$ cat src/rtl/parity_pkg.sv
// Shared types and constants for the streaming parity accumulator.
//   par_state_e : FSM encoding (IDLE / ACC / HOLD)
//   PAR_EVEN    : odd_mode value selecting an even-parity result bit
//   PAR_ODD     : odd_mode value selecting an odd-parity result bit
package parity_pkg;

  typedef enum logic [1:0] {
    IDLE = 2'd0,
    ACC  = 2'd1,
    HOLD = 2'd2
  } par_state_e;

  localparam logic PAR_EVEN = 1'b0;
  localparam logic PAR_ODD  = 1'b1;

endpackage

$ cat src/rtl/parity_reduce.sv
// Purely combinational XOR-reduce of one DATA_W-bit beat to a single bit.
//   in_data : beat payload
//   par     : XOR of all DATA_W bits of in_data
module parity_reduce #(
  parameter int DATA_W = 8
) (
  input  logic [DATA_W-1:0] in_data,
  output logic              par
);

  assign par = ^in_data;

endmodule

$ cat src/rtl/parity_stream_acc.sv
// Streaming parity accumulator: folds the parity of every accepted beat of a
// packet into one bit, counts the beats (saturating) and presents the result
// on a registered valid/ready output that blocks new input until consumed.
//   clk, rst                     : clock, synchronous active-high reset
//   odd_mode                     : parity sense, sampled on a packet's first beat
//   in_data/in_valid/in_last     : input beat stream
//   in_ready                     : high in IDLE and ACC, low while a result is held
//   par_out/par_beats/par_ovf    : packet parity bit, saturated beat count, overflow
//   par_valid/par_ready          : result handshake
module parity_stream_acc
  import parity_pkg::*;
#(
  parameter int DATA_W = 8,
  parameter int CNT_W  = 8
) (
  input  logic              clk,
  input  logic              rst,
  input  logic              odd_mode,
  input  logic [DATA_W-1:0] in_data,
  input  logic              in_valid,
  input  logic              in_last,
  output logic              in_ready,
  output logic              par_out,
  output logic [CNT_W-1:0]  par_beats,
  output logic              par_ovf,
  output logic              par_valid,
  input  logic              par_ready
);

  localparam logic [CNT_W-1:0] CNT_MAX = '1;

  // Saturating increment; the caller flags overflow separately when c is at max.
  function automatic logic [CNT_W-1:0] sat_inc(input logic [CNT_W-1:0] c);
    return (c == CNT_MAX) ? c : c + CNT_W'(1);
  endfunction

  par_state_e       state_q, state_d;
  logic             acc_q, acc_d;
  logic [CNT_W-1:0] cnt_q, cnt_d;
  logic             ovf_q, ovf_d;
  logic             mode_q, mode_d;
  logic             out_par_q, out_par_d;
  logic [CNT_W-1:0] out_beats_q, out_beats_d;
  logic             out_ovf_q, out_ovf_d;
  logic             out_vld_q, out_vld_d;

  logic             beat_par;
  logic             accept;
  logic             first_beat;
  logic             acc_base;
  logic [CNT_W-1:0] cnt_base;
  logic             ovf_base;
  logic             mode_cur;
  logic [CNT_W-1:0] cnt_inc;
  logic             ovf_inc;

  parity_reduce #(.DATA_W(DATA_W)) u_reduce (
    .in_data (in_data),
    .par     (beat_par)
  );

  assign in_ready = (state_q != HOLD);
  assign accept   = in_valid && in_ready;

  // A packet starting this cycle folds from a clean slate and takes the live
  // odd_mode; later beats use the mode latched on the first beat.
  assign first_beat = (state_q == IDLE);
  assign acc_base   = first_beat ? 1'b0 : acc_q;
  assign cnt_base   = first_beat ? '0 : cnt_q;
  assign ovf_base   = first_beat ? 1'b0 : ovf_q;
  assign mode_cur   = first_beat ? odd_mode : mode_q;
  assign cnt_inc    = sat_inc(cnt_base);
  assign ovf_inc    = ovf_base || (cnt_base == CNT_MAX);

  always_comb begin
    state_d     = state_q;
    acc_d       = acc_q;
    cnt_d       = cnt_q;
    ovf_d       = ovf_q;
    mode_d      = mode_q;
    out_par_d   = out_par_q;
    out_beats_d = out_beats_q;
    out_ovf_d   = out_ovf_q;
    out_vld_d   = out_vld_q;
    unique case (state_q)
      IDLE, ACC: begin
        if (accept) begin
          if (in_last) begin
            out_par_d   = acc_base ^ beat_par ^ mode_cur;
            out_beats_d = cnt_inc;
            out_ovf_d   = ovf_inc;
            out_vld_d   = 1'b1;
            acc_d       = 1'b0;
            cnt_d       = '0;
            ovf_d       = 1'b0;
            state_d     = HOLD;
          end else begin
            acc_d   = acc_base ^ beat_par;
            cnt_d   = cnt_inc;
            ovf_d   = ovf_inc;
            mode_d  = mode_cur;
            state_d = ACC;
          end
        end
      end
      HOLD: begin
        if (par_ready) begin
          out_vld_d = 1'b0;
          state_d   = IDLE;
        end
      end
      default: state_d = IDLE;
    endcase
  end

  // State / result register boundary
  always_ff @(posedge clk) begin
    if (rst) begin
      state_q     <= IDLE;
      acc_q       <= 1'b0;
      cnt_q       <= '0;
      ovf_q       <= 1'b0;
      mode_q      <= PAR_EVEN;
      out_par_q   <= 1'b0;
      out_beats_q <= '0;
      out_ovf_q   <= 1'b0;
      out_vld_q   <= 1'b0;
    end else begin
      state_q     <= state_d;
      acc_q       <= acc_d;
      cnt_q       <= cnt_d;
      ovf_q       <= ovf_d;
      mode_q      <= mode_d;
      out_par_q   <= out_par_d;
      out_beats_q <= out_beats_d;
      out_ovf_q   <= out_ovf_d;
      out_vld_q   <= out_vld_d;
    end
  end

  assign par_out   = out_par_q;
  assign par_beats = out_beats_q;
  assign par_ovf   = out_ovf_q;
  assign par_valid = out_vld_q;

endmodule

$ cat config.mk
export PLATFORM = ihp-sg13g2
export DESIGN_NAME = parity_stream_acc
export DESIGN_NICKNAME = d
export VERILOG_FILES = /design/src/rtl/parity_pkg.sv /design/src/rtl/parity_reduce.sv /design/src/rtl/parity_stream_acc.sv
export SDC_FILE = /design/constraint.sdc
export NUM_CORES = 1
export LEC_CHECK = 0
export CAP_MARGIN = 20
export CORE_MARGIN = 24
export CORE_UTILIZATION = 57
export DETAILED_ROUTE_END_ITERATION = 7
export DONT_BUFFER_PORTS = 1
export PLACE_DENSITY = 0.75
export SYNTH_ARGS = -nofsm -noshare
export SYNTH_HDL_FRONTEND = slang
export SYNTH_SLANG_ARGS = --single-unit
export TNS_END_PERCENT = 1
$ cat constraint.sdc
create_clock -name clk -period 1.38 [get_ports clk]
set_input_delay 0.069 -clock clk [delete_from_list [all_inputs] [get_ports clk]]
set_output_delay 0.069 -clock clk [all_outputs]
set_load 0.03 [all_outputs]
==> results of run 1 <==
## logic make-up (layout without fill, tap and decap cells)
group                  Yosys count  count (layout)  share of synthesized area, %
AND/OR/NAND/NOR                 71              71                          26.7
AO/OA/AOI/OAI                   35              35                          13.9
flip-flops                      24              24                          47.1
buffers and inverters           12              25                          5.16
XOR/XNOR                         8               8                          4.65
multiplexers                     3               3                          2.25
other                            1              24                         0.291
## cell usage after synthesis
| cell | count | share of area, % |
|---|---|---|
| dfrbpq_1 | 24 | 47 |
| nor2_1 | 18 | 5.2 |
| o21ai_1 | 13 | 4.7 |
| a21oi_1 | 12 | 4.4 |
| nand2_1 | 9 | 2.6 |
| nor2b_1 | 8 | 2.9 |
| a22oi_1 | 7 | 3.0 |
| xnor2_1 | 6 | 3.5 |
| buf_1 | 5 | 1.5 |
| nand3_1 | 5 | 1.8 |
| nand2b_1 | 4 | 1.5 |
| nand3b_1 | 4 | 2.0 |
| nor3_2 | 4 | 2.6 |
| and2_1 | 3 | 1.1 |
| inv_1 | 3 | 0.65 |
| nand4_1 | 3 | 1.3 |
| nor3_1 | 3 | 1.1 |
| a21oi_2 | 2 | 1.2 |
| and3_1 | 2 | 1.0 |
| buf_4 | 2 | 1.2 |
| buf_8 | 2 | 1.9 |
| mux2_1 | 2 | 1.5 |
| nand2_2 | 2 | 0.87 |
| or2_1 | 2 | 0.73 |
| xor2_1 | 2 | 1.2 |
| a221oi_1 | 1 | 0.58 |
| and4_1 | 1 | 0.58 |
| mux2_2 | 1 | 0.80 |
| nor2_2 | 1 | 0.44 |
| nor4_1 | 1 | 0.44 |
| or3_1 | 1 | 0.51 |
| tiehi | 1 | 0.29 |
## stage by stage
step	instance area, µm²	setup WS (ns)	total power (µW)	hold WS [ns]
5_1_grt	2770	0.0974	1360	0.00191
2_1_floorplan	2670	0.396	1090	0.199
6_report	2770	0.217	1310	0.00940
3_3_place_gp	2610	0.194	1100	0.138
4_1_cts	2700	0.0846	1310	0.00246
3_5_place_dp	2610	0.150	1100	0.138
## power by group through the flow
stage,registers [µW],logic (µW),clock network [µW]
finish,972,130,213
global route,970,144,248
CTS,971,121,217
detailed placement,990,108,0
global placement,989,106,0
floorplan,988,101,0
## routing by layer
layer / vias up / GRT usage, %
Metal5: - / 0
Metal4: 0 / 0
Metal3: 21 / 7.51
Metal2: 496 / 12.7
Metal1: 599 / -
## area by class of cell
type / count / area share (%)
Sequential cell: 24 / 42.5
Clock buffer: 5 / 1.64
Timing Repair Buffer: 17 / 6.16
Inverter: 3 / 0.590
Tie cell: 24 / 6.29
Multi-Input combinational cell: 117 / 42.9
## path summary, 6_finish.rpt
kind	from	to	slack, ns
worst max-delay path	cnt_q[1]	par_beats[5]	0.22
worst min-delay path	in_last	state_q[0]	0.009
worst max register to register	cnt_q[1]	par_beats[5]	0.22
worst min register to register	acc_q	acc_q	0.32
## registers in the layout, indices dropped and copies added (netlist names)
register   flops
cnt_q          8
par_beats      8
state_q        2
acc_q          1
mode_q         1
ovf_q          1
par_out        1
par_ovf        1
par_valid      1
## critical path, stage by stage (launching register included)
cell and delay [ns]:
dfrbpq_1 0.23, and4_1 0.18, buf_1 0.16, and3_1 0.20, nand2_1 0.10, a22oi_1 0.12, nor2_1 0.05
## what timing repair did
item                       4_1_cts  5_1_grt
setup buffers                    0        2
hold buffers                     3        2
hold endpoints to repair        20        1
setup endpoints to repair        0        2
==> out/metrics.csv, run 1 <==
metric,value,unit
status,"finished, final reports clean",
worst_r2r_path_depth,6,
drv_fanout,0,
end_kind,flip-flop,
firstDrtPassIters,4,
slew_violations,0,
clockBufferDepth,2,
layout_min_cycle_time,1.16,ns
globalplace.congestion,0.491,
die-area,13000,µm²
wl_per_cell,23.4,µm
clk_latency,0.21,ns
grt_usage,4.90,%
clockRootBuffer,buf_2,
leakagePower,0.0871,µW
power_frac_comb,9.9,%
vias_per_cell,5.87,
regArea,1180,µm²
syn_to_final_growth,10.8,%
rsz0062_at_grt,no,
wl_metal4,122,µm
fill_cells,192,
grt_pass1_wl,6910,µm
yosysWarningCount,1,
synthesis.area,2500,µm²
timing.setup.tns,0,ns
antenna_found_initial,0,
clk_pin_slew,0.07,ns
detail_route.iter0.violations,73,
p_int,1080,µW
metal2Wirelength,2430,µm
max-vdd-ir-drop,4130,µV
cts_tree,built,
max_freq,859,MHz
postSynthCellCount,154,
post-route-util,69.6,%
start_kind,flip-flop,
drc,0,
seqPwrFrac,73.9,%
slew_headroom,87.9,%
routed_wl,4450,µm
cts_buffers,5,
ant_nets,0,
multi_input_area,1190,µm²
wl_metal3,1900,µm
crit_type,flip-flop to flip-flop,
fin_cells,190,
die_x,114,µm
nWellTaps,0,
power_density,475,nW/µm²
critPathArrivalTime,1.26,ns
cp_max_fo,7,
coreArea,3980,µm²
hpwl,3220,µm
finalHoldViolations,0,
diodes,0,
post-place-cells,175,
switching_share,17.5,%
start_util,62.8,%
crit_required,1.47,ns
io_pins,26,
finalSetupViolations,0,
cap_violations,0,
fin_skew,0.00839,ns
postCtsResizedCells,0,
worstHoldPathCells,3,
hold_path_class,input port to flip-flop,
yosysSeqAreaShare,47.1,%
final_cell_mix,"24 x dfrbpq_1, 24 x tiehi, 18 x nor2_1, 13 x o21ai_1, 12 x a21oi_1",
die_y,114,µm
ys_types,32,
finalCritPeriodShare,84.3,%
layout-drive-gt1-share,8.42,%
clock-sinks,24,
dr.max_layer_used,Metal4,
synth_seq_cells,24,
tightest_slew,0.304,ns
layout.nets,206,
grt_remaining_overflow,0,
rows,16,
switchingPower,230,µW
num_vias,1116,
grt_max_degree,21,
htreeDepth,2,
syn_area_per_cell,16.2,µm²
clock_power_share,16.2,%
port_buffers,0,
first_global_vias,1162,
Power figures use the tool's default switching activity.
==> run 2: changes to the inputs <==
--- a/config.mk
+++ b/config.mk
@@ -7,10 +7,10 @@
 export LEC_CHECK = 0
 export CAP_MARGIN = 20
 export CORE_MARGIN = 24
-export CORE_UTILIZATION = 57
+export CORE_UTILIZATION = 55
 export DETAILED_ROUTE_END_ITERATION = 7
 export DONT_BUFFER_PORTS = 1
-export PLACE_DENSITY = 0.75
+export PLACE_DENSITY = 0.76
 export SYNTH_ARGS = -nofsm -noshare
 export SYNTH_HDL_FRONTEND = slang
 export SYNTH_SLANG_ARGS = --single-unit
==> constraint.sdc (replaced) <==
create_clock -name clk -period 1 [get_ports clk]
set_input_delay 0.05 -clock clk [delete_from_list [all_inputs] [get_ports clk]]
set_output_delay 0.05 -clock clk [all_outputs]
set_load 0.03 [all_outputs]
==> run 2 against run 1 <==
Compared with the run above:
- the run now ends with negative hold slack, negative setup slack unresolved
- sequential share of layout area is 1.1 points lower
- hold slack worse by 0.12 ns
- combinational power grew 35%
- critical path type unchanged
- highest routed layer unchanged
==> out/metrics.csv, run 2 (same netlist as run 1, synthesis figures left out) <==
metric,value,unit,change
leakagePower,0.102,µW,+17%
crit_required,1.09,ns,-0.38 ns
clockBufferDepth,2,,unchanged
holdWs,-0.108,ns,-0.118 ns
slew_violations,0,,unchanged
finalHoldViolations,22,,+22
worst_slack,-0.0402,ns,-0.257 ns
die-area,13300,µm²,+2.1%
cts_tree,built,,
critPathArrivalTime,1.13,ns,-0.13 ns
cts_buffers,5,,unchanged
vias_per_cell,5.80,,-1.2%
final_cell_mix,"24 x tiehi, 22 x buf_1, 20 x dfrbpq_1, 16 x nor2_1, 13 x o21ai_1",,
fin_skew,0.00903,ns,+0.000645 ns
hpwl,3480,µm,+7.8%
path_common_cell,o21ai_1,,
clock-sinks,24,,unchanged
first_global_vias,1197,,+3.0%
drc,0,,unchanged
worstHoldPathCells,1,,-2
die_x,115,µm,+1.0%
end_kind,flip-flop,,
clockRootBuffer,buf_2,,
grt_max_degree,27,,+29%
fin_total_pwr,1820,µW,+39%
routed_wl,4630,µm,+3.9%
hold_path_class,input port to flip-flop,,
nWellTaps,0,,unchanged
globalplace.congestion,0.465,,-5.2%
cp_max_fo,4,,-3
max_freq,961,MHz,+12%
violations,"negative hold slack, negative setup slack",,
port_buffers,0,,unchanged
fin_cells,201,,+5.8%
crit_type,flip-flop to flip-flop,,
syn_to_final_growth,14.6,%,
ant_nets,0,,unchanged
firstDrtPassIters,4,,unchanged
layout_min_cycle_time,1.04,ns,-0.123 ns
layout-drive-gt1-share,13.9,%,+5.5 points
start_kind,flip-flop,,
io_pins,26,,unchanged
clk_latency,0.21,ns,about the same
post-place-ws,-0.0240,ns,-0.174 ns
slew_headroom,91.6,%,+3.8 points
grt_usage,4.91,%,+0.0092 points
post-place-cells,189,,+8.0%
ctsHoldBuffers,2,,-1
grt_pass1_wl,7490,µm,+8.3%
max-vdd-ir-drop,3880,µV,-6.1%
tightest_slew,0.210,ns,-0.0945 ns
layout.nets,217,,+5.3%
drv_fanout,0,,unchanged
crit_chain,"and4_1, buf_2, and3_2, o21ai_1, o21ai_1, nor2b_1",,
rsz0062_at_grt,yes,,
detail_route.iter0.violations,99,,+36%
layout_commonest_cell,tiehi,,
diodes,0,,unchanged
worst_r2r_path_depth,6,,unchanged
cap_violations,0,,unchanged
die_y,115,µm,+1.0%
num_vias,1166,,+4.5%
wl_per_cell,23.0,µm,-1.8%
grt_remaining_overflow,0,,unchanged
fill_cells,227,,+18%
rows,17,,+1
coreArea,4320,µm²,+8.6%
clk_pin_slew,0.08,ns,about the same
finalCritPeriodShare,104,%,+20 points
power_density,636,nW/µm²,+34%
critPathSlowestCell,dfrbpq_2,,
finalSetupViolations,8,,+8
timing.setup.tns,-0.122,ns,-0.122 ns
start_util,57.9,%,-5.0 points
antenna_found_initial,0,,unchanged
status,"finished, violations left",,
cp_slowest_stage_delay,0.21,ns,-0.02 ns
htreeDepth,2,,unchanged
run 2: worst paths after layout:
path                            startpoint            to  slack [ns]
worst max-delay path              cnt_q[3]  par_beats[6]       -0.04
worst min register to register       acc_q         acc_q        0.32
worst min-delay path                   rst      cnt_q[3]       -0.11
worst max register to register    cnt_q[3]  par_beats[6]       -0.04
run 2: through the flow:
step                util, %  instance area [µm²]
floorplan                 -                 2670
global placement       63.0                 2720
detailed placement     63.0                 2720
CTS                    65.8                 2840
global route           66.3                 2860
finish                 66.3                 2860
run 2: routing by layer:
metal	share of wire, %	track usage (%)	routed length (µm)	vias to the layer above
Metal5	0	0	0	-
Metal4	3.7	0.0683	173	0
Metal3	39	7.29	1800	36
Metal2	57	13.0	2660	504
Metal1	-	-	-	626
run 2: final cells by class:
type                       count  area, µm²  share of cell area [%]
sequential                    24       1180                    41.3
tie                           24        174                    6.08
multi-input combinational    117       1200                    42.1
timing repair buffer          28        240                    8.37
inverter                       3       16.3                   0.570
clock buffer                   5       45.4                    1.58
run 2: worst max-delay path, delay by kind of cell, from the launching register on:
family	cells	cell delay (ns)
AO/OA/AOI/OAI	2	0.16
buffers and inverters	1	0.10
flip-flops	1	0.21
AND/OR/NAND/NOR	3	0.46
run 2: repair_timing:
item                                   CTS  global route
pin swaps                                3             8
resized for setup                        3             7
setup endpoints to repair               10            20
setup buffers                            5             1
endpoints found under the hold margin   23            22
cloned                                   0             0
run 2: where the power goes:
group	switching (µW)	internal, µW
logic	96.3	78.8
clock network	207	101
registers	21.7	1320
total	325	1500
==> run 3: changes to the inputs <==
--- a/config.mk
+++ b/config.mk
@@ -6,11 +6,14 @@
 export NUM_CORES = 1
 export LEC_CHECK = 0
 export CAP_MARGIN = 20
+export CELL_PAD_IN_SITES_DETAIL_PLACEMENT = 1
+export CELL_PAD_IN_SITES_GLOBAL_PLACEMENT = 1
+export CORE_ASPECT_RATIO = 1.4
 export CORE_MARGIN = 24
-export CORE_UTILIZATION = 55
+export CORE_UTILIZATION = 44
 export DETAILED_ROUTE_END_ITERATION = 7
 export DONT_BUFFER_PORTS = 1
-export PLACE_DENSITY = 0.76
+export PLACE_DENSITY_LB_ADDON = 0.1
 export SYNTH_ARGS = -nofsm -noshare
 export SYNTH_HDL_FRONTEND = slang
 export SYNTH_SLANG_ARGS = --single-unit
==> run 3 against run 2 <==
Compared with the run above:
- the flow still finishes with violations (negative hold slack, negative setup slack)
- cell count increased by 0.50%
- highest routed layer unchanged
- critical path depth unchanged
- non-clock buffer count increased by 1
- total power increased by 5.6%
- global-route usage decreased by 0.098 points
- core utilization decreased by 11 points
- routed wire length increased by 9.8%
- clock-buffer cell count unchanged
- sequential share of layout area decreased by 1.2 points
==> out/metrics.csv, run 3 (same netlist as run 1, synthesis figures left out) <==
metric,value,unit,change
crit_chain,"and4_1, buf_1, and3_2, o21ai_1, o21ai_1, nor2b_1",,
nWellTaps,0,,unchanged
slew_violations,0,,unchanged
end_kind,flip-flop,,
grt_remaining_overflow,0,,unchanged
grt_pass1_wl,8110,µm,+8.3%
holdWs,-0.0911,ns,+0.0172 ns
rsz0062_at_grt,yes,,
syn_to_final_growth,17.6,%,
critPathArrivalTime,1.12,ns,about the same
cap_violations,0,,unchanged
detail_route.iter0.violations,92,,-7.1%
diodes,0,,unchanged
crit_required,1.07,ns,-0.02 ns
r2r_slack,-0.05,ns,about the same
worst-path-buf-inv,1,,unchanged
worstReg2RegEnd,par_beats[6],,
io_pins,26,,unchanged
clk_pin_slew,0.05,ns,-0.03 ns
globalplace.congestion,0.503,,+8.2%
die-area,15300,µm²,+15%
min-delay-start,rst,,
fill_cells,360,,+59%
finalHoldViolations,19,,-14%
cp_max_fo,4,,unchanged
multi_input_area,1230,µm²,+1.8%
worstHoldPathCells,1,,unchanged
path_common_cell,o21ai_1,,
clockBufferDepth,2,,unchanged
start_util,47.4,%,-10 points
finalCritPeriodShare,105,%,+0.70 points
critPathSlowestCell,dfrbpq_2,,
grt_usage,4.82,%,-0.098 points
layout_commonest_cell,tiehi,,
clockRootBuffer,buf_4,,
die_x,112,µm,-3.2%
ant_nets,0,,unchanged
cts_tree,built,,
ctsHoldBuffers,1,,-1
post-route-util,55.8,%,-11 points
post-place-cells,194,,+2.6%
vias_per_cell,5.73,,-1.2%
worst_r2r_path_depth,6,,unchanged
antenna_found_initial,0,,unchanged
max-vdd-ir-drop,10500,µV,+170%
critPathTopFamily,simple AND/OR/NAND/NOR gates,,
slew_headroom,91.8,%,+0.19 points
hpwl,4020,µm,+16%
wl_per_cell,25.1,µm,+9.2%
finalSetupViolations,10,,+2
coreArea,5270,µm²,+22%
routed_wl,5080,µm,+9.8%
layout_min_cycle_time,1.05,ns,+0.00698 ns
start_kind,flip-flop,,
first_global_vias,1245,,+4.0%
regArea,1180,µm²,-0.31%
worst_slack,-0.0472,ns,-0.00698 ns
stdcell_area,2940,µm²,+2.7%
drv_fanout,0,,unchanged
htreeDepth,2,,unchanged
hold_path_class,input port to flip-flop,,
post_dp_cell_area,2780,µm²,+2.3%
cts_buffers,5,,unchanged
layout-drive-gt1-share,16.8,%,+2.9 points
fin_skew,0.00486,ns,-0.00417 ns
cp_slowest_stage_delay,0.20,ns,about the same
layout.nets,218,,+0.46%
die_y,137,µm,+19%
fin_cells,202,,+0.50%
grt_max_degree,27,,unchanged
drc,0,,unchanged
tightest_slew,0.205,ns,-0.00473 ns
clock-sinks,24,,unchanged
max_freq,955,MHz,-0.67%
violations,"negative hold slack, negative setup slack",,
leakagePower,0.140,µW,+37%
port_buffers,0,,unchanged
num_vias,1158,,-0.69%
r2r_start,cnt_q[3],,
power_density,655,nW/µm²,+2.9%
firstDrtPassIters,4,,unchanged
clk_latency,0.19,ns,-0.02 ns
fin_total_pwr,1920,µW,+5.6%
rows,22,,+5
final_cell_mix,"24 x tiehi, 22 x dfrbpq_1, 21 x buf_1, 16 x nor2_1, 13 x o21ai_1",,
status,"finished, violations left",,
hold-path-endpoint,par_beats[7],,
crit_type,flip-flop to flip-flop,,
[run 3: cell types whose count changed in the layout (fill, tap and decap cells not counted), moves of 2 or more]
cell and delta:
buf_2 -4, dfrbpq_2 -2, dfrbpq_1 +2, buf_4 +5, buf_8 +2, nand2_2 +3, dlygate4sd3_1 -2, nand2_1 -3
[run 3: final cells by class]
class,instances,area share [%]
clock buffers,5,2.47
inverters,3,0.556
repair buffers,29,9.20
flip-flops and latches,24,40.1
multi-input cells,117,41.7
tie cells,24,5.93
[run 3: per-layer routing]
layer   track usage, %  vias to the layer above  wire, µm
Metal2            12.8                      519      3020
Metal1               -                      629         -
Metal4               0                        0        52
Metal5               0                        -         0
Metal3            7.02                       10      2010
[run 3: how the worst max path moves through the flow]
stage / from / endpoint / depth (start not counted)
2_1_floorplan: cnt_q[0] / cnt_q[1] / 7
3_3_place_gp: state_q[1] / par_beats[0] / 5
3_5_place_dp: state_q[1] / par_beats[0] / 5
4_1_cts: cnt_q[0] / par_beats[6] / 6
5_1_grt: cnt_q[3] / cnt_q[0] / 6
6_report: cnt_q[3] / par_beats[6] / 6
[run 3: timing repair]
item	CTS	global route
gates cloned	0	0
resized for setup	6	9
endpoints found under the setup margin	15	22
pin swaps	7	5
endpoints found under the hold margin	20	20
setup buffers	2	0
[run 3: where the power goes]
| part | switching [µW] | internal, µW | total (µW) |
|---|---|---|---|
| sequential | 20.6 | 1330 | 1350 |
| clock | 200 | 184 | 385 |
| combinational | 101 | 89.4 | 191 |
| total | 322 | 1600 | 1920 |
[run 3: metrics by stage]
| stage | TNS (ns) | worst slack, ns |
|---|---|---|
| 2_1_floorplan | 0 | 0.0164 |
| 3_3_place_gp | -0.00963 | -0.00963 |
| 3_5_place_dp | -0.202 | -0.0482 |
| 4_1_cts | -0.141 | -0.0315 |
| 5_1_grt | -1.76 | -0.157 |
| 6_report | -0.229 | -0.0472 |
